The PDK used here is ASAP7 with modified .lib files: the timing, capacitance and power values were changed, while the .lef, .gds and wire RC files are unchanged. All results below are for the modified .lib, and differ from what the original PDK gives.

==> src/rtl/inst_loader.sv <==
// Byte-stream program loader for the single-cycle CPU's writable instruction store.
// Packs big-endian bytes into 32-bit words and writes them to consecutive word addresses.
//
// state   | meaning
// --------+------------------------------------------------------------
// S_IDLE  | no load in progress, CPU free to run
// S_LOAD  | accepting bytes, CPU held
// S_WRITE | one-cycle instruction-memory write of the assembled word
// S_DONE  | program loaded cleanly, CPU released
// S_ERR   | load aborted (misaligned Last or overflow), CPU held
module inst_loader #(
    parameter int WORDS = 32
) (
    input  logic        i_clk,
    input  logic        i_clrn,
    input  logic        i_start,
    input  logic [7:0]  i_byte_in,
    input  logic        i_byte_valid,
    input  logic        i_last,
    output logic        o_byte_ready,
    output logic        o_wr_en,
    output logic [31:0] o_wr_addr,
    output logic [31:0] o_wr_data,
    output logic [5:0]  o_word_count,
    output logic        o_cpu_hold,
    output logic        o_done,
    output logic        o_err
);

    localparam logic [2:0] S_IDLE  = 3'd0;
    localparam logic [2:0] S_LOAD  = 3'd1;
    localparam logic [2:0] S_WRITE = 3'd2;
    localparam logic [2:0] S_DONE  = 3'd3;
    localparam logic [2:0] S_ERR   = 3'd4;

    localparam logic [5:0] WORDS_C = 6'(WORDS);

    logic [2:0]  r_state;
    logic [31:0] r_shreg;
    logic [1:0]  r_byte_cnt;
    logic [4:0]  r_idx;
    logic [5:0]  r_word_count;
    logic        r_last_q;
    logic [31:0] r_wr_addr;
    logic [31:0] r_wr_data;

    logic [31:0] w_shreg_nxt;
    assign w_shreg_nxt = {r_shreg[23:0], i_byte_in};

    always_ff @(posedge i_clk) begin
        if (!i_clrn) begin
            r_state      <= S_IDLE;
            r_shreg      <= '0;
            r_byte_cnt   <= '0;
            r_idx        <= '0;
            r_word_count <= '0;
            r_last_q     <= 1'b0;
            r_wr_addr    <= '0;
            r_wr_data    <= '0;
        end else if (i_start) begin
            // Restart from any state; a write in progress has already been presented this cycle.
            r_state      <= S_LOAD;
            r_shreg      <= '0;
            r_byte_cnt   <= '0;
            r_idx        <= '0;
            r_word_count <= '0;
            r_last_q     <= 1'b0;
        end else begin
            case (r_state)
                S_LOAD: begin
                    if (i_byte_valid) begin
                        if (r_word_count == WORDS_C) begin
                            r_state <= S_ERR;
                        end else begin
                            r_shreg    <= w_shreg_nxt;
                            r_byte_cnt <= r_byte_cnt + 2'd1;
                            if (r_byte_cnt == 2'd3) begin
                                // Output registers hold the word so Wr_addr/Wr_data stay stable outside WRITE.
                                r_state   <= S_WRITE;
                                r_last_q  <= i_last;
                                r_wr_data <= w_shreg_nxt;
                                r_wr_addr <= {25'b0, r_idx, 2'b00};
                            end else if (i_last) begin
                                r_state <= S_ERR;
                            end
                        end
                    end
                end
                S_WRITE: begin
                    r_idx        <= r_idx + 5'd1;
                    r_word_count <= r_word_count + 6'd1;
                    r_state      <= r_last_q ? S_DONE : S_LOAD;
                end
                S_IDLE, S_DONE, S_ERR: begin
                    r_state <= r_state;
                end
                default: begin
                    r_state <= S_IDLE;
                end
            endcase
        end
    end

    assign o_byte_ready = (r_state == S_LOAD);
    assign o_wr_en      = (r_state == S_WRITE);
    assign o_cpu_hold   = (r_state == S_LOAD) || (r_state == S_WRITE) || (r_state == S_ERR);
    assign o_done       = (r_state == S_DONE);
    assign o_err        = (r_state == S_ERR);
    assign o_wr_addr    = r_wr_addr;
    assign o_wr_data    = r_wr_data;
    assign o_word_count = r_word_count;

endmodule
==> config.mk <==
export PLATFORM = asap7
export DESIGN_NAME = inst_loader
export DESIGN_NICKNAME = d
export VERILOG_FILES = /design/src/rtl/inst_loader.sv
export SDC_FILE = /design/constraint.sdc
export NUM_CORES = 1
export LEC_CHECK = 0
export ABC_AREA = 1
export BUFFER_PORTS_ARGS = -buffer_cell BUFx4_ASAP7_75t_R
export CORE_MARGIN = 1
export CORE_UTILIZATION = 55
export CORNER = TC
export CTS_BUF_LIST = BUFx8_ASAP7_75t_R
export CTS_CLUSTER_DIAMETER = 20
export DETAILED_ROUTE_END_ITERATION = 7
export GPL_TIMING_DRIVEN = 0
export PLACE_DENSITY = 0.9
export REMOVE_ABC_BUFFERS = 1
export SKIP_CTS_REPAIR_TIMING = 1
export SYNTH_ARGS = -nofsm -noshare
export SYNTH_HDL_FRONTEND = slang
export SYNTH_SLANG_ARGS = --single-unit
export TC_NLDM_LIB_FILES = /design/modified/asap7sc7p5t_AO_RVT_TT_nldm_211120.lib /design/modified/asap7sc7p5t_INVBUF_RVT_TT_nldm_220122.lib /design/modified/asap7sc7p5t_OA_RVT_TT_nldm_211120.lib /design/modified/asap7sc7p5t_SIMPLE_RVT_TT_nldm_211120.lib /design/modified/asap7sc7p5t_SEQ_RVT_TT_nldm_220123.lib
==> constraint.sdc <==
# times in ps, capacitances in fF
create_clock -name i_clk -period 354 [get_ports i_clk]
set_clock_uncertainty 20 [all_clocks]
set_input_delay 17.7 -clock i_clk [delete_from_list [all_inputs] [get_ports i_clk]]
set_output_delay 17.7 -clock i_clk [all_outputs]
set_load 0.5 [all_outputs]
==> asap7_excerpts/config.mk <==
# Some lines of asap7/config.mk
# The design's config.mk overrides what is set with ?=.
export DONT_USE_CELLS          = *x1p*_ASAP7* *xp*_ASAP7*
export DONT_USE_CELLS          += SDF* ICG*
export MIN_ROUTING_LAYER       ?= M2
export MIN_CLK_ROUTING_LAYER   ?= M4
export MAX_ROUTING_LAYER       ?= M7
==> asap7_excerpts/tech.lef <==
# Some lines of asap7/lef/asap7_tech_1x_201209.lef
LAYER M1
  TYPE ROUTING ;
  DIRECTION VERTICAL ;
  PITCH 0.036 ;
  WIDTH 0.018 ;
END M1
LAYER M2
  TYPE ROUTING ;
  DIRECTION HORIZONTAL ;
  WIDTH 0.018 ;
  PITCH 0.045 0.036 ;
END M2
LAYER M3
  TYPE ROUTING ;
  DIRECTION VERTICAL ;
  PITCH 0.036 ;
  WIDTH 0.018 ;
END M3
LAYER M4
  TYPE ROUTING ;
  DIRECTION HORIZONTAL ;
  PITCH 0.048 ;
  WIDTH 0.024 ;
END M4
LAYER M5
  TYPE ROUTING ;
  DIRECTION VERTICAL ;
  PITCH 0.048 ;
  WIDTH 0.024 ;
END M5
LAYER M6
  TYPE ROUTING ;
  DIRECTION HORIZONTAL ;
  PITCH 0.064 ;
  WIDTH 0.032 ;
END M6
LAYER M7
  TYPE ROUTING ;
  DIRECTION VERTICAL ;
  PITCH 0.064 ;
  WIDTH 0.032 ;
  TYPE ROUTING ;
  DIRECTION VERTICAL ;
END M7
# Some lines of asap7/lef/asap7sc7p5t_28_R_1x_220121a.lef
SITE asap7sc7p5t
  CLASS CORE ;
  SIZE 0.054 BY 0.270 ;
END asap7sc7p5t
==> asap7_excerpts/setRC.tcl <==
# Some lines of asap7/setRC.tcl
# kohm/um and fF/um, for estimates until the routed wires are extracted.
set_layer_rc -layer M2 -resistance 4.62311E-02 -capacitance 1.84542E-01
set_layer_rc -layer M3 -resistance 3.63251E-02 -capacitance 1.53955E-01
set_layer_rc -layer M4 -resistance 2.03083E-02 -capacitance 1.89434E-01
set_layer_rc -layer M5 -resistance 1.93005E-02 -capacitance 1.71593E-01
set_layer_rc -layer M6 -resistance 1.18619E-02 -capacitance 1.76146E-01
set_layer_rc -layer M7 -resistance 1.25311E-02 -capacitance 1.47030E-01
set_wire_rc -signal -resistance 3.23151E-02 -capacitance 1.73323E-01
set_wire_rc -clock -resistance 5.13971E-02 -capacitance 1.44549E-01
==> asap7_excerpts/modified/cells.lib <==
/* modified .lib (not the original values) */
/* An excerpt, not the whole library; the values are the modified ones that the flow read. It holds,
   for a selection of cell families, the type with the most instances after synthesis. It also
   covers part of the worst setup path after synthesis. Some of that path's arcs have their delay
   table, with only the index points near the path's slews and loads. The other tables are samples,
   cut to their first index points. All files have the units and conditions of the first. Everything
   else is left out. */
/* /design/modified/asap7sc7p5t_AO_RVT_TT_nldm_211120.lib (modified) */
library (asap7sc7p5t_AO_RVT_TT_nldm_211120) {
  delay_model : table_lookup;
  capacitive_load_unit (1,ff);
  leakage_power_unit : "1pW";
  time_unit : "1ps";
  voltage_unit : "1V";
  input_threshold_pct_fall : 50;
  input_threshold_pct_rise : 50;
  nom_voltage : 0.7;
  output_threshold_pct_fall : 50;
  output_threshold_pct_rise : 50;
  slew_lower_threshold_pct_fall : 10;
  slew_lower_threshold_pct_rise : 10;
  slew_upper_threshold_pct_fall : 90;
  slew_upper_threshold_pct_rise : 90;
  lu_table_template (delay_template_7x7_x1) {
    variable_1 : input_net_transition;
    variable_2 : total_output_net_capacitance;
  }
  cell (AOI21x1_ASAP7_75t_R) {
    area : 0.11664;
    leakage_power () {
      value : 97.7584;
    }
    pin (Y) {
      direction : output;
      function : "(!A1 * !B) + (!A2 * !B)";
      timing () {
        related_pin : "A1";
        timing_sense : negative_unate;
        timing_type : combinational;
        cell_rise (delay_template_7x7_x1) {
          index_1 ("5, 10");
          index_2 ("0.36, 0.72");
          values ( \
            "10.28, 12.2025", \
            "11.8491, 13.7534" \
          );
        }
      }
    }
    pin (A1) {
      direction : input;
      capacitance : 1.21265;
    }
    pin (A2) {
      direction : input;
      capacitance : 1.04999;
    }
    pin (B) {
      direction : input;
      capacitance : 1.23646;
    }
  }
}
/* /design/modified/asap7sc7p5t_INVBUF_RVT_TT_nldm_220122.lib (modified) */
library (asap7sc7p5t_INVBUF_RVT_TT_nldm_211120) {
  lu_table_template (delay_template_7x7_x1) {
    variable_1 : input_net_transition;
    variable_2 : total_output_net_capacitance;
  }
  cell (BUFx2_ASAP7_75t_R) {
    area : 0.0729;
    leakage_power () {
      value : 163.711;
    }
    pin (Y) {
      direction : output;
      function : "A";
    }
    pin (A) {
      direction : input;
      capacitance : 0.603735;
    }
  }
  cell (BUFx6f_ASAP7_75t_R) {
    area : 0.1458;
    pin (Y) {
      direction : output;
      function : "A";
      timing () {
        related_pin : "A";
        timing_sense : positive_unate;
        timing_type : combinational;
        cell_rise (delay_template_7x7_x1) {
          index_1 ("5, 10, 20, 40, 80");
          index_2 ("5.76, 11.52");
          values ( \
            "15.2283, 19.013", \
            "16.7644, 20.5545", \
            "19.6977, 23.4721", \
            "24.1997, 28.0156", \
            "30.3526, 34.2349" \
          );
        }
      }
    }
    pin (A) {
      direction : input;
      capacitance : 1.35924;
    }
  }
  cell (INVx1_ASAP7_75t_R) {
    area : 0.04374;
    leakage_power () {
      value : 37.3459;
    }
    pin (Y) {
      direction : output;
      function : "!A";
    }
    pin (A) {
      direction : input;
      capacitance : 0.756312;
    }
  }
  cell (INVx3_ASAP7_75t_R) {
    area : 0.0729;
    pin (Y) {
      direction : output;
      function : "!A";
      timing () {
        related_pin : "A";
        timing_sense : negative_unate;
        timing_type : combinational;
        cell_rise (delay_template_7x7_x1) {
          index_1 ("20, 40, 80");
          index_2 ("1.44, 2.88");
          values ( \
            "12.4754, 16.1449", \
            "16.603, 21.8656", \
            "22.2906, 29.5639" \
          );
        }
      }
    }
    pin (A) {
      direction : input;
      capacitance : 2.15557;
    }
  }
}
/* /design/modified/asap7sc7p5t_OA_RVT_TT_nldm_211120.lib (modified) */
library (asap7sc7p5t_OA_RVT_TT_nldm_211120) {
  lu_table_template (delay_template_7x7_x1) {
    variable_1 : input_net_transition;
    variable_2 : total_output_net_capacitance;
  }
  power_lut_template (power_template_7x7_x1) {
    variable_1 : input_transition_time;
    variable_2 : total_output_net_capacitance;
  }
  cell (OAI21x1_ASAP7_75t_R) {
    area : 0.11664;
    leakage_power () {
      value : 191.916;
    }
    pin (Y) {
      direction : output;
      function : "(!A1 * !A2) + (!B)";
      timing () {
        related_pin : "A2";
        timing_sense : negative_unate;
        timing_type : combinational;
        cell_fall (delay_template_7x7_x1) {
          index_1 ("10, 20, 40");
          index_2 ("1.44, 2.88, 5.76");
          values ( \
            "9.68179, 13.2518, 20.3061", \
            "11.6084, 15.3531, 22.4067", \
            "14.5649, 18.8989, 26.5745" \
          );
        }
      }
      internal_power () {
        related_pin : "B";
        when : "(!A1 * A2)";
        rise_power (power_template_7x7_x1) {
          index_1 ("5, 10");
          index_2 ("0.72, 1.44");
          values ( \
            "0.289014, 0.292118", \
            "0.280595, 0.286217" \
          );
        }
      }
    }
    pin (A1) {
      direction : input;
      capacitance : 1.1569;
    }
    pin (A2) {
      direction : input;
      capacitance : 0.990597;
    }
    pin (B) {
      direction : input;
      capacitance : 1.30072;
    }
  }
}
/* /design/modified/asap7sc7p5t_SIMPLE_RVT_TT_nldm_211120.lib (modified) */
library (asap7sc7p5t_SIMPLE_RVT_TT_nldm_211120) {
  lu_table_template (delay_template_7x7_x1) {
    variable_1 : input_net_transition;
    variable_2 : total_output_net_capacitance;
  }
  power_lut_template (power_template_7x7_x1) {
    variable_1 : input_transition_time;
    variable_2 : total_output_net_capacitance;
  }
  cell (AND3x1_ASAP7_75t_R) {
    area : 0.08748;
    leakage_power () {
      value : 95.722;
    }
    pin (Y) {
      direction : output;
      function : "(A * B * C)";
      internal_power () {
        related_pin : "C";
        rise_power (power_template_7x7_x1) {
          index_1 ("5, 10, 20");
          index_2 ("0.72, 1.44, 2.88");
          values ( \
            "0.0788428, 0.0822821, 0.0859786", \
            "0.0762502, 0.0795318, 0.0832505", \
            "0.0724279, 0.0754053, 0.0772525" \
          );
        }
      }
    }
    pin (A) {
      direction : input;
      capacitance : 0.62514;
    }
    pin (B) {
      direction : input;
      capacitance : 0.586196;
    }
    pin (C) {
      direction : input;
      capacitance : 0.585427;
    }
  }
  cell (AND3x2_ASAP7_75t_R) {
    area : 0.10206;
    pin (Y) {
      direction : output;
      function : "(A * B * C)";
      timing () {
        related_pin : "A";
        timing_sense : positive_unate;
        timing_type : combinational;
        cell_rise (delay_template_7x7_x1) {
          index_1 ("5, 10, 20, 40");
          index_2 ("1.44, 2.88, 5.76");
          values ( \
            "25.0135, 28.9533, 35.4807", \
            "26.247, 30.2832, 36.8382", \
            "28.8959, 32.8111, 39.3329", \
            "34.1934, 38.1154, 44.6483" \
          );
        }
      }
    }
    pin (A) {
      direction : input;
      capacitance : 0.625885;
    }
    pin (B) {
      direction : input;
      capacitance : 0.583853;
    }
    pin (C) {
      direction : input;
      capacitance : 0.619161;
    }
  }
  cell (NAND2x1_ASAP7_75t_R) {
    area : 0.08748;
    leakage_power () {
      value : 79.3749;
    }
    pin (Y) {
      direction : output;
      function : "(!A) + (!B)";
    }
    pin (A) {
      direction : input;
      capacitance : 1.20802;
    }
    pin (B) {
      direction : input;
      capacitance : 1.2082;
    }
  }
  cell (NAND2x2_ASAP7_75t_R) {
    area : 0.1458;
    pin (Y) {
      direction : output;
      function : "(!A) + (!B)";
      timing () {
        related_pin : "B";
        timing_sense : negative_unate;
        timing_type : combinational;
        cell_fall (delay_template_7x7_x1) {
          index_1 ("5, 10, 20");
          index_2 ("2.88, 5.76, 11.52");
          values ( \
            "10.141, 14.9477, 24.4676", \
            "12.0396, 16.8844, 26.4045", \
            "15.2658, 20.5634, 29.9927" \
          );
        }
      }
    }
    pin (A) {
      direction : input;
      capacitance : 2.3449;
    }
    pin (B) {
      direction : input;
      capacitance : 2.48821;
    }
  }
  cell (NOR2x2_ASAP7_75t_R) {
    area : 0.1458;
    leakage_power () {
      value : 170.691;
    }
    pin (Y) {
      direction : output;
      function : "(!A * !B)";
    }
    pin (A) {
      direction : input;
      capacitance : 1.73771;
    }
    pin (B) {
      direction : input;
      capacitance : 1.84575;
    }
  }
  cell (NOR3x2_ASAP7_75t_R) {
    area : 0.2916;
    pin (Y) {
      direction : output;
      function : "(!A * !B * !C)";
      timing () {
        related_pin : "B";
        timing_sense : negative_unate;
        timing_type : combinational;
        cell_rise (delay_template_7x7_x1) {
          index_1 ("20, 40, 80");
          index_2 ("2.88, 5.76, 11.52");
          values ( \
            "21.802, 28.617, 41.9998", \
            "26.2177, 34.1652, 48.0025", \
            "32.1957, 42.0414, 58.2704" \
          );
        }
      }
    }
    pin (A) {
      direction : input;
      capacitance : 2.39657;
    }
    pin (B) {
      direction : input;
      capacitance : 2.34373;
    }
    pin (C) {
      direction : input;
      capacitance : 2.16205;
    }
  }
  cell (OR3x1_ASAP7_75t_R) {
    area : 0.08748;
    leakage_power () {
      value : 74.0899;
    }
    pin (Y) {
      direction : output;
      function : "(A) + (B) + (C)";
      timing () {
        related_pin : "A";
        timing_sense : positive_unate;
        timing_type : combinational;
        cell_rise (delay_template_7x7_x1) {
          index_1 ("5, 10");
          index_2 ("0.72, 1.44");
          values ( \
            "20.4892, 25.2021", \
            "23.0698, 27.7737" \
          );
        }
      }
    }
    pin (A) {
      direction : input;
      capacitance : 0.751216;
    }
    pin (B) {
      direction : input;
      capacitance : 0.702389;
    }
    pin (C) {
      direction : input;
      capacitance : 0.702752;
    }
  }
  cell (TIELOx1_ASAP7_75t_R) {
    area : 0.04374;
    leakage_power () {
      value : 1.49003;
    }
    pin (L) {
      direction : output;
      function : "0";
    }
  }
}
/* /design/modified/asap7sc7p5t_SEQ_RVT_TT_nldm_220123.lib (modified) */
library (asap7sc7p5t_SEQ_RVT_TT_nldm_220123) {
  lu_table_template (delay_template_7x7) {
    variable_1 : input_net_transition;
    variable_2 : total_output_net_capacitance;
  }
  power_lut_template (passive_power_template_7x1) {
    variable_1 : input_transition_time;
  }
  cell (DFFHQNx1_ASAP7_75t_R) {
    area : 0.2916;
    leakage_power () {
      value : 273.387;
    }
    pin (QN) {
      direction : output;
      function : "IQN";
      timing () {
        related_pin : "CLK";
        timing_sense : non_unate;
        timing_type : rising_edge;
        cell_fall (delay_template_7x7) {
          index_1 ("5, 10, 20");
          index_2 ("2.88, 5.76, 11.52");
          values ( \
            "50.6926, 61.3792, 79.1224", \
            "52.1875, 62.8744, 80.6132", \
            "55.0007, 65.6903, 83.4353" \
          );
        }
      }
    }
    pin (CLK) {
      direction : input;
      capacitance : 0.50322;
      internal_power () {
        when : "(!D * !QN)";
        fall_power (passive_power_template_7x1) {
          index_1 ("5, 10, 20");
          values ( \
            "0.401686, 0.399284, 0.395154" \
          );
        }
      }
    }
    pin (D) {
      direction : input;
      capacitance : 0.592351;
    }
    ff (IQN,IQNN) {
      clocked_on : "CLK";
      next_state : "!D";
    }
  }
}
# results with the modified .lib
== The excerpt's cells in the synthesized netlist ==
{| class="wikitable"
|+ Cells by type
! cell !! count !! area of all instances (µm²)
|-
| DFFHQNx1 || 78 || 22.745
|-
| AND3x1 || 68 || 5.949
|-
| INVx1 || 68 || 2.974
|-
| OAI21x1 || 46 || 5.365
|-
| NAND2x1 || 46 || 4.024
|-
| BUFx2 || 41 || 2.989
|-
| NOR2x2 || 31 || 4.520
|-
| AOI21x1 || 9 || 1.050
|-
| BUFx6f || 6 || 0.875
|-
| NAND2x2 || 3 || 0.437
|-
| NOR3x2 || 1 || 0.292
|-
| AND3x2 || 1 || 0.102
|-
| OR3x1 || 1 || 0.087
|-
| INVx3 || 1 || 0.073
|-
| TIELOx1 || 1 || 0.044
|-
| other types (11) || 64 || 6.109
|-
| total || 465 || 57.635
|}

== Slew, load and delay along the worst setup path after synthesis ==
OpenSTA, ideal clock, no wires.

* Path type: register to register
* Clock arrival at the launching flip-flop: 0.0 ps

{| class="wikitable"
|+ Arc by arc
! cell !! arc !! edges !! input slew (ps) !! fanout !! load (fF) !! cell delay (ps) !! arrival at the output (ps)
|-
| DFFHQNx1 || CLK to QN || rise to fall || 0.0 || 4 || 4.13 || 53.8 || 53.8
|-
| INVx3 || A to Y || fall to rise || 36.8 || 3 || 1.76 || 17.1 || 70.9
|-
| AND3x2 || A to Y || rise to rise || 19.1 || 1 || 1.36 || 28.4 || 99.3
|-
| BUFx6f || A to Y || rise to rise || 13.6 || 6 || 6.85 || 18.5 || 117.8
|-
| NAND2x2 || B to Y || rise to fall || 12.8 || 3 || 4.99 || 16.6 || 134.4
|-
| NOR3x2 || B to Y || fall to rise || 22.6 || 10 || 11.01 || 41.6 || 176.0
|-
| BUFx6f || A to Y || rise to rise || 69.3 || 10 || 9.91 || 31.5 || 207.5
|-
| OAI21x1 || A2 to Y || rise to fall || 18.2 || 1 || 1.84 || 12.3 || 219.8
|-
| NOR2x2 || B to Y || fall to rise || 20.0 || 1 || 0.59 || 12.1 || 231.9
|}

* Arrival: 231.9 ps
* Required time: 316.3 ps
* Slack: 84.5 ps

# results with the modified .lib
==> impl_results.md <==
- Outcome: finished, final reports clean
- Final Instance Area: 66.37 um^2
- Initial core utilization: 0.5653
- Synth area leaders: DFFHQNx1 (39%), AND3x1 (10%), OAI21x1 (9.3%)
- Most common cell after layout, fill and taps aside: DFFHQNx1
- Reg clk slew, reported paths: ~15 ps
- GRT Total Usage: 0.08012
- Yosys warnings: 1
- Worst Path Max Fanout: 30
- CTS tree: done
- Clk root buf: BUFx8
- Share of layout cells above drive strength 1: 0.3017
- Clock sinks: 78
- GRT Residual Overflow: 0
- Post-DP HPWL: 660.9 um
- Sequential area share after synthesis: 0.3946
- Placed Cells: 575
- Critical Path End Type: flip-flop
- Clk pwr share: 0.391
- Via density per instance: 6.173
- I/O Pins: 88
- Die Y: 12.24 um
- Worst path bufs/invs: 0
- P_leak: 73.78 nW
- Setup TNS: 0 ps
- Largest net degree at the start of global routing: 41
- Final setup vio count: 0
- M2 WL: about 360 um
- Pins over their slew limit: 0
- Pwr dens: between 5000 and 6000 nW/um^2
- Synthesized flop and latch total: 78
- TritonCTS Buffers: 9
- Register share of total power: 0.496
- Min cycle time layout: 344.0 ps
- Filler cells: 515
- Worst skew pair latency: 48 ps
- Diodes inserted: 0
- Netlist cell types: 26
- Multi-input logic area: 27.59 um^2
- Comb power frac: 0.113
- Finished Layout Cells: 601
- Die W: between 10 and 15 um
- Class of the most critical setup path: flip-flop to flip-flop
- Antenna viol nets, final: 0
- CTS Buffer Depth: 2
- Placer Congestion: 0.5058
- DR DRC count: 0
- Sequential Area: 22.76 um^2
- Net Switching: 0.0001254 W
- Number of port buffers: 60
- Hold_ws: 0.05910 ps
- Final wirelength: 974 um
- 1st-pass router iterations: 4
- Most numerous cell on the critical path: OA21x2
- Core footprint: 102.0 um^2
- Post-synthesis instance total: 465
- Internal power: 0.0002599 W
- CP arrival: 360 ps
- Number of global-route vias before repair: about 3,600
- Data required, critical path: 370 ps
- Least-Margin Pin Slew: just under 300 ps
- Fin. Hold Viols: 0
- Largest delay share family, worst path: compound AO/OA/AOI/OAI gates
- Crit-path cells: AND2x4, NAND2x2, OAI21x1, OA21x2, OA21x2
- Num rows: 37
- Area Overhead vs Synth: 15.15%
- Share of the synthesized area in the top cell type: 0.3946
- Post-synthesis cell area: 57.64 um^2
- Die ar.: 149.7 um^2
- Peak supply drop: ~0.0027 V
- Max stage delay on crit path: ~130 ps
- Final #Nets: between 500 and 600
- Hold crit path type: primary input to flip-flop
- Post-DP Area: 63.20 um^2
- Htree depth: 3
- Commonest cells after routing, fill and taps aside: DFFHQNx1 (77), INVx1 (68), AND3x1 (68)
- Worst setup SP type: flip-flop
- M3 WL: 488 um
- F_max: 2.907 GHz
- Final Cycle Share: 0.9717
- First-pass GRT wire length: 1574 um
- M4 wire length: between 80 and 90 um
- Critical-path top delay cell: OAI21x1
- MaxCap Viol Count: 0
- RSZ-0062 raised after global routing: no
- Avg WL per Cell: between 1.5 and 2 um
- Yosys top cell by area: DFFHQNx1
- Avg Cell Area, Syn: around 0.12 um^2
- Slew HR: 0.07207
- Sw frac: 0.3253
- DR iter-0 viols: 79
- Via count: around 3,700
## sequential cells by signal, indices dropped and copies added (netlist names)
register / count
o_word_count: 6
o_wr_addr: 5
o_wr_data: 32
r_byte_cnt: 2
r_idx: 5
r_last_q: 1
r_shreg: 24
r_state: 3
## per-layer routing
layer / part of all wire / GRT usage
M2: 0.37 / 0.1591
M3: 0.50 / 0.1684
M4: 0.091 / 0.03074
M5: 0.037 / 0.03234
M6: 0 / 0
M7: 0 / 0
## power groups by stage
| stage | Clock, W | Sequential, W | Combinational, W |
|---|---|---|---|
| detailed placement | 0 | 0.000196 | 0.0000413 |
| global placement | 0 | 0.000196 | 0.0000399 |
| finish | 0.000151 | 0.000191 | 0.0000436 |
| global route | 0.000160 | 0.000191 | 0.0000462 |
| CTS | 0.000152 | 0.000191 | 0.0000416 |
| floorplan | 0 | 0.000196 | 0.0000282 |
## kinds of logic after synthesis
family / after synthesis / share of synthesized area
AND/OR/NAND/NOR: 186 / 0.3233
flip-flops: 78 / 0.3946
AO/OA/AOI/OAI: 76 / 0.1493
buffers and inverters: 124 / 0.1321
other: 1 / 0.0007589
## cell type report
class                   instances  area share
multi-input cells             263      0.4156
flip-flops and latches         78      0.3429
repair buffers                 75      0.1134
inverters                      71     0.04877
well taps                      74     0.03251
clock buffers                  10     0.02636
tie cells                      27     0.01779
clock inverters                 3    0.002636
## Yosys cell counts, drive strengths merged
library cell and n:
NOR2 54, AND3 69, AND4 1, AO21 2, OAI21 46, NAND2 49, BUF 53, OR3 1
AND2 10, INV 71, DFFHQN 78, OA21 18, AOI21 9, TIELO 1, AOI211 1, NOR3 2
## worst reg2reg max path, stage delays in order, from the launching register on
cell and delay (ps):
DFFHQNx1 65, AND2x4 26, NAND2x2 14, OAI21x1 129
OA21x2 59, OA21x2 19
## path summary, 6_finish.rpt
| kind | startpoint | to | slack (ps) | depth (start not counted) |
|---|---|---|---|---|
| worst max-delay path | o_word_count[0] | r_shreg[13] | 10 | 5 |
| worst min-delay path | i_byte_in[6] | r_shreg[6] | 0.06 | 4 |
| worst max register to register | o_word_count[0] | r_shreg[13] | 10 | 5 |
| worst min register to register | r_shreg[21] | r_shreg[21] | 31 | 1 |
## through the flow
stage           power, W    util  worst slack [ps]
6_report       0.0003853  0.6509             10.03
2_1_floorplan  0.0002243       -            -5.877
3_5_place_dp   0.0002376  0.6199            -36.68
4_1_cts        0.0003848  0.6388            -37.70
3_3_place_gp   0.0002363  0.6146            -114.7
5_1_grt        0.0003974  0.6509            0.2929
Note: power is estimated with default switching activity, not from simulation.
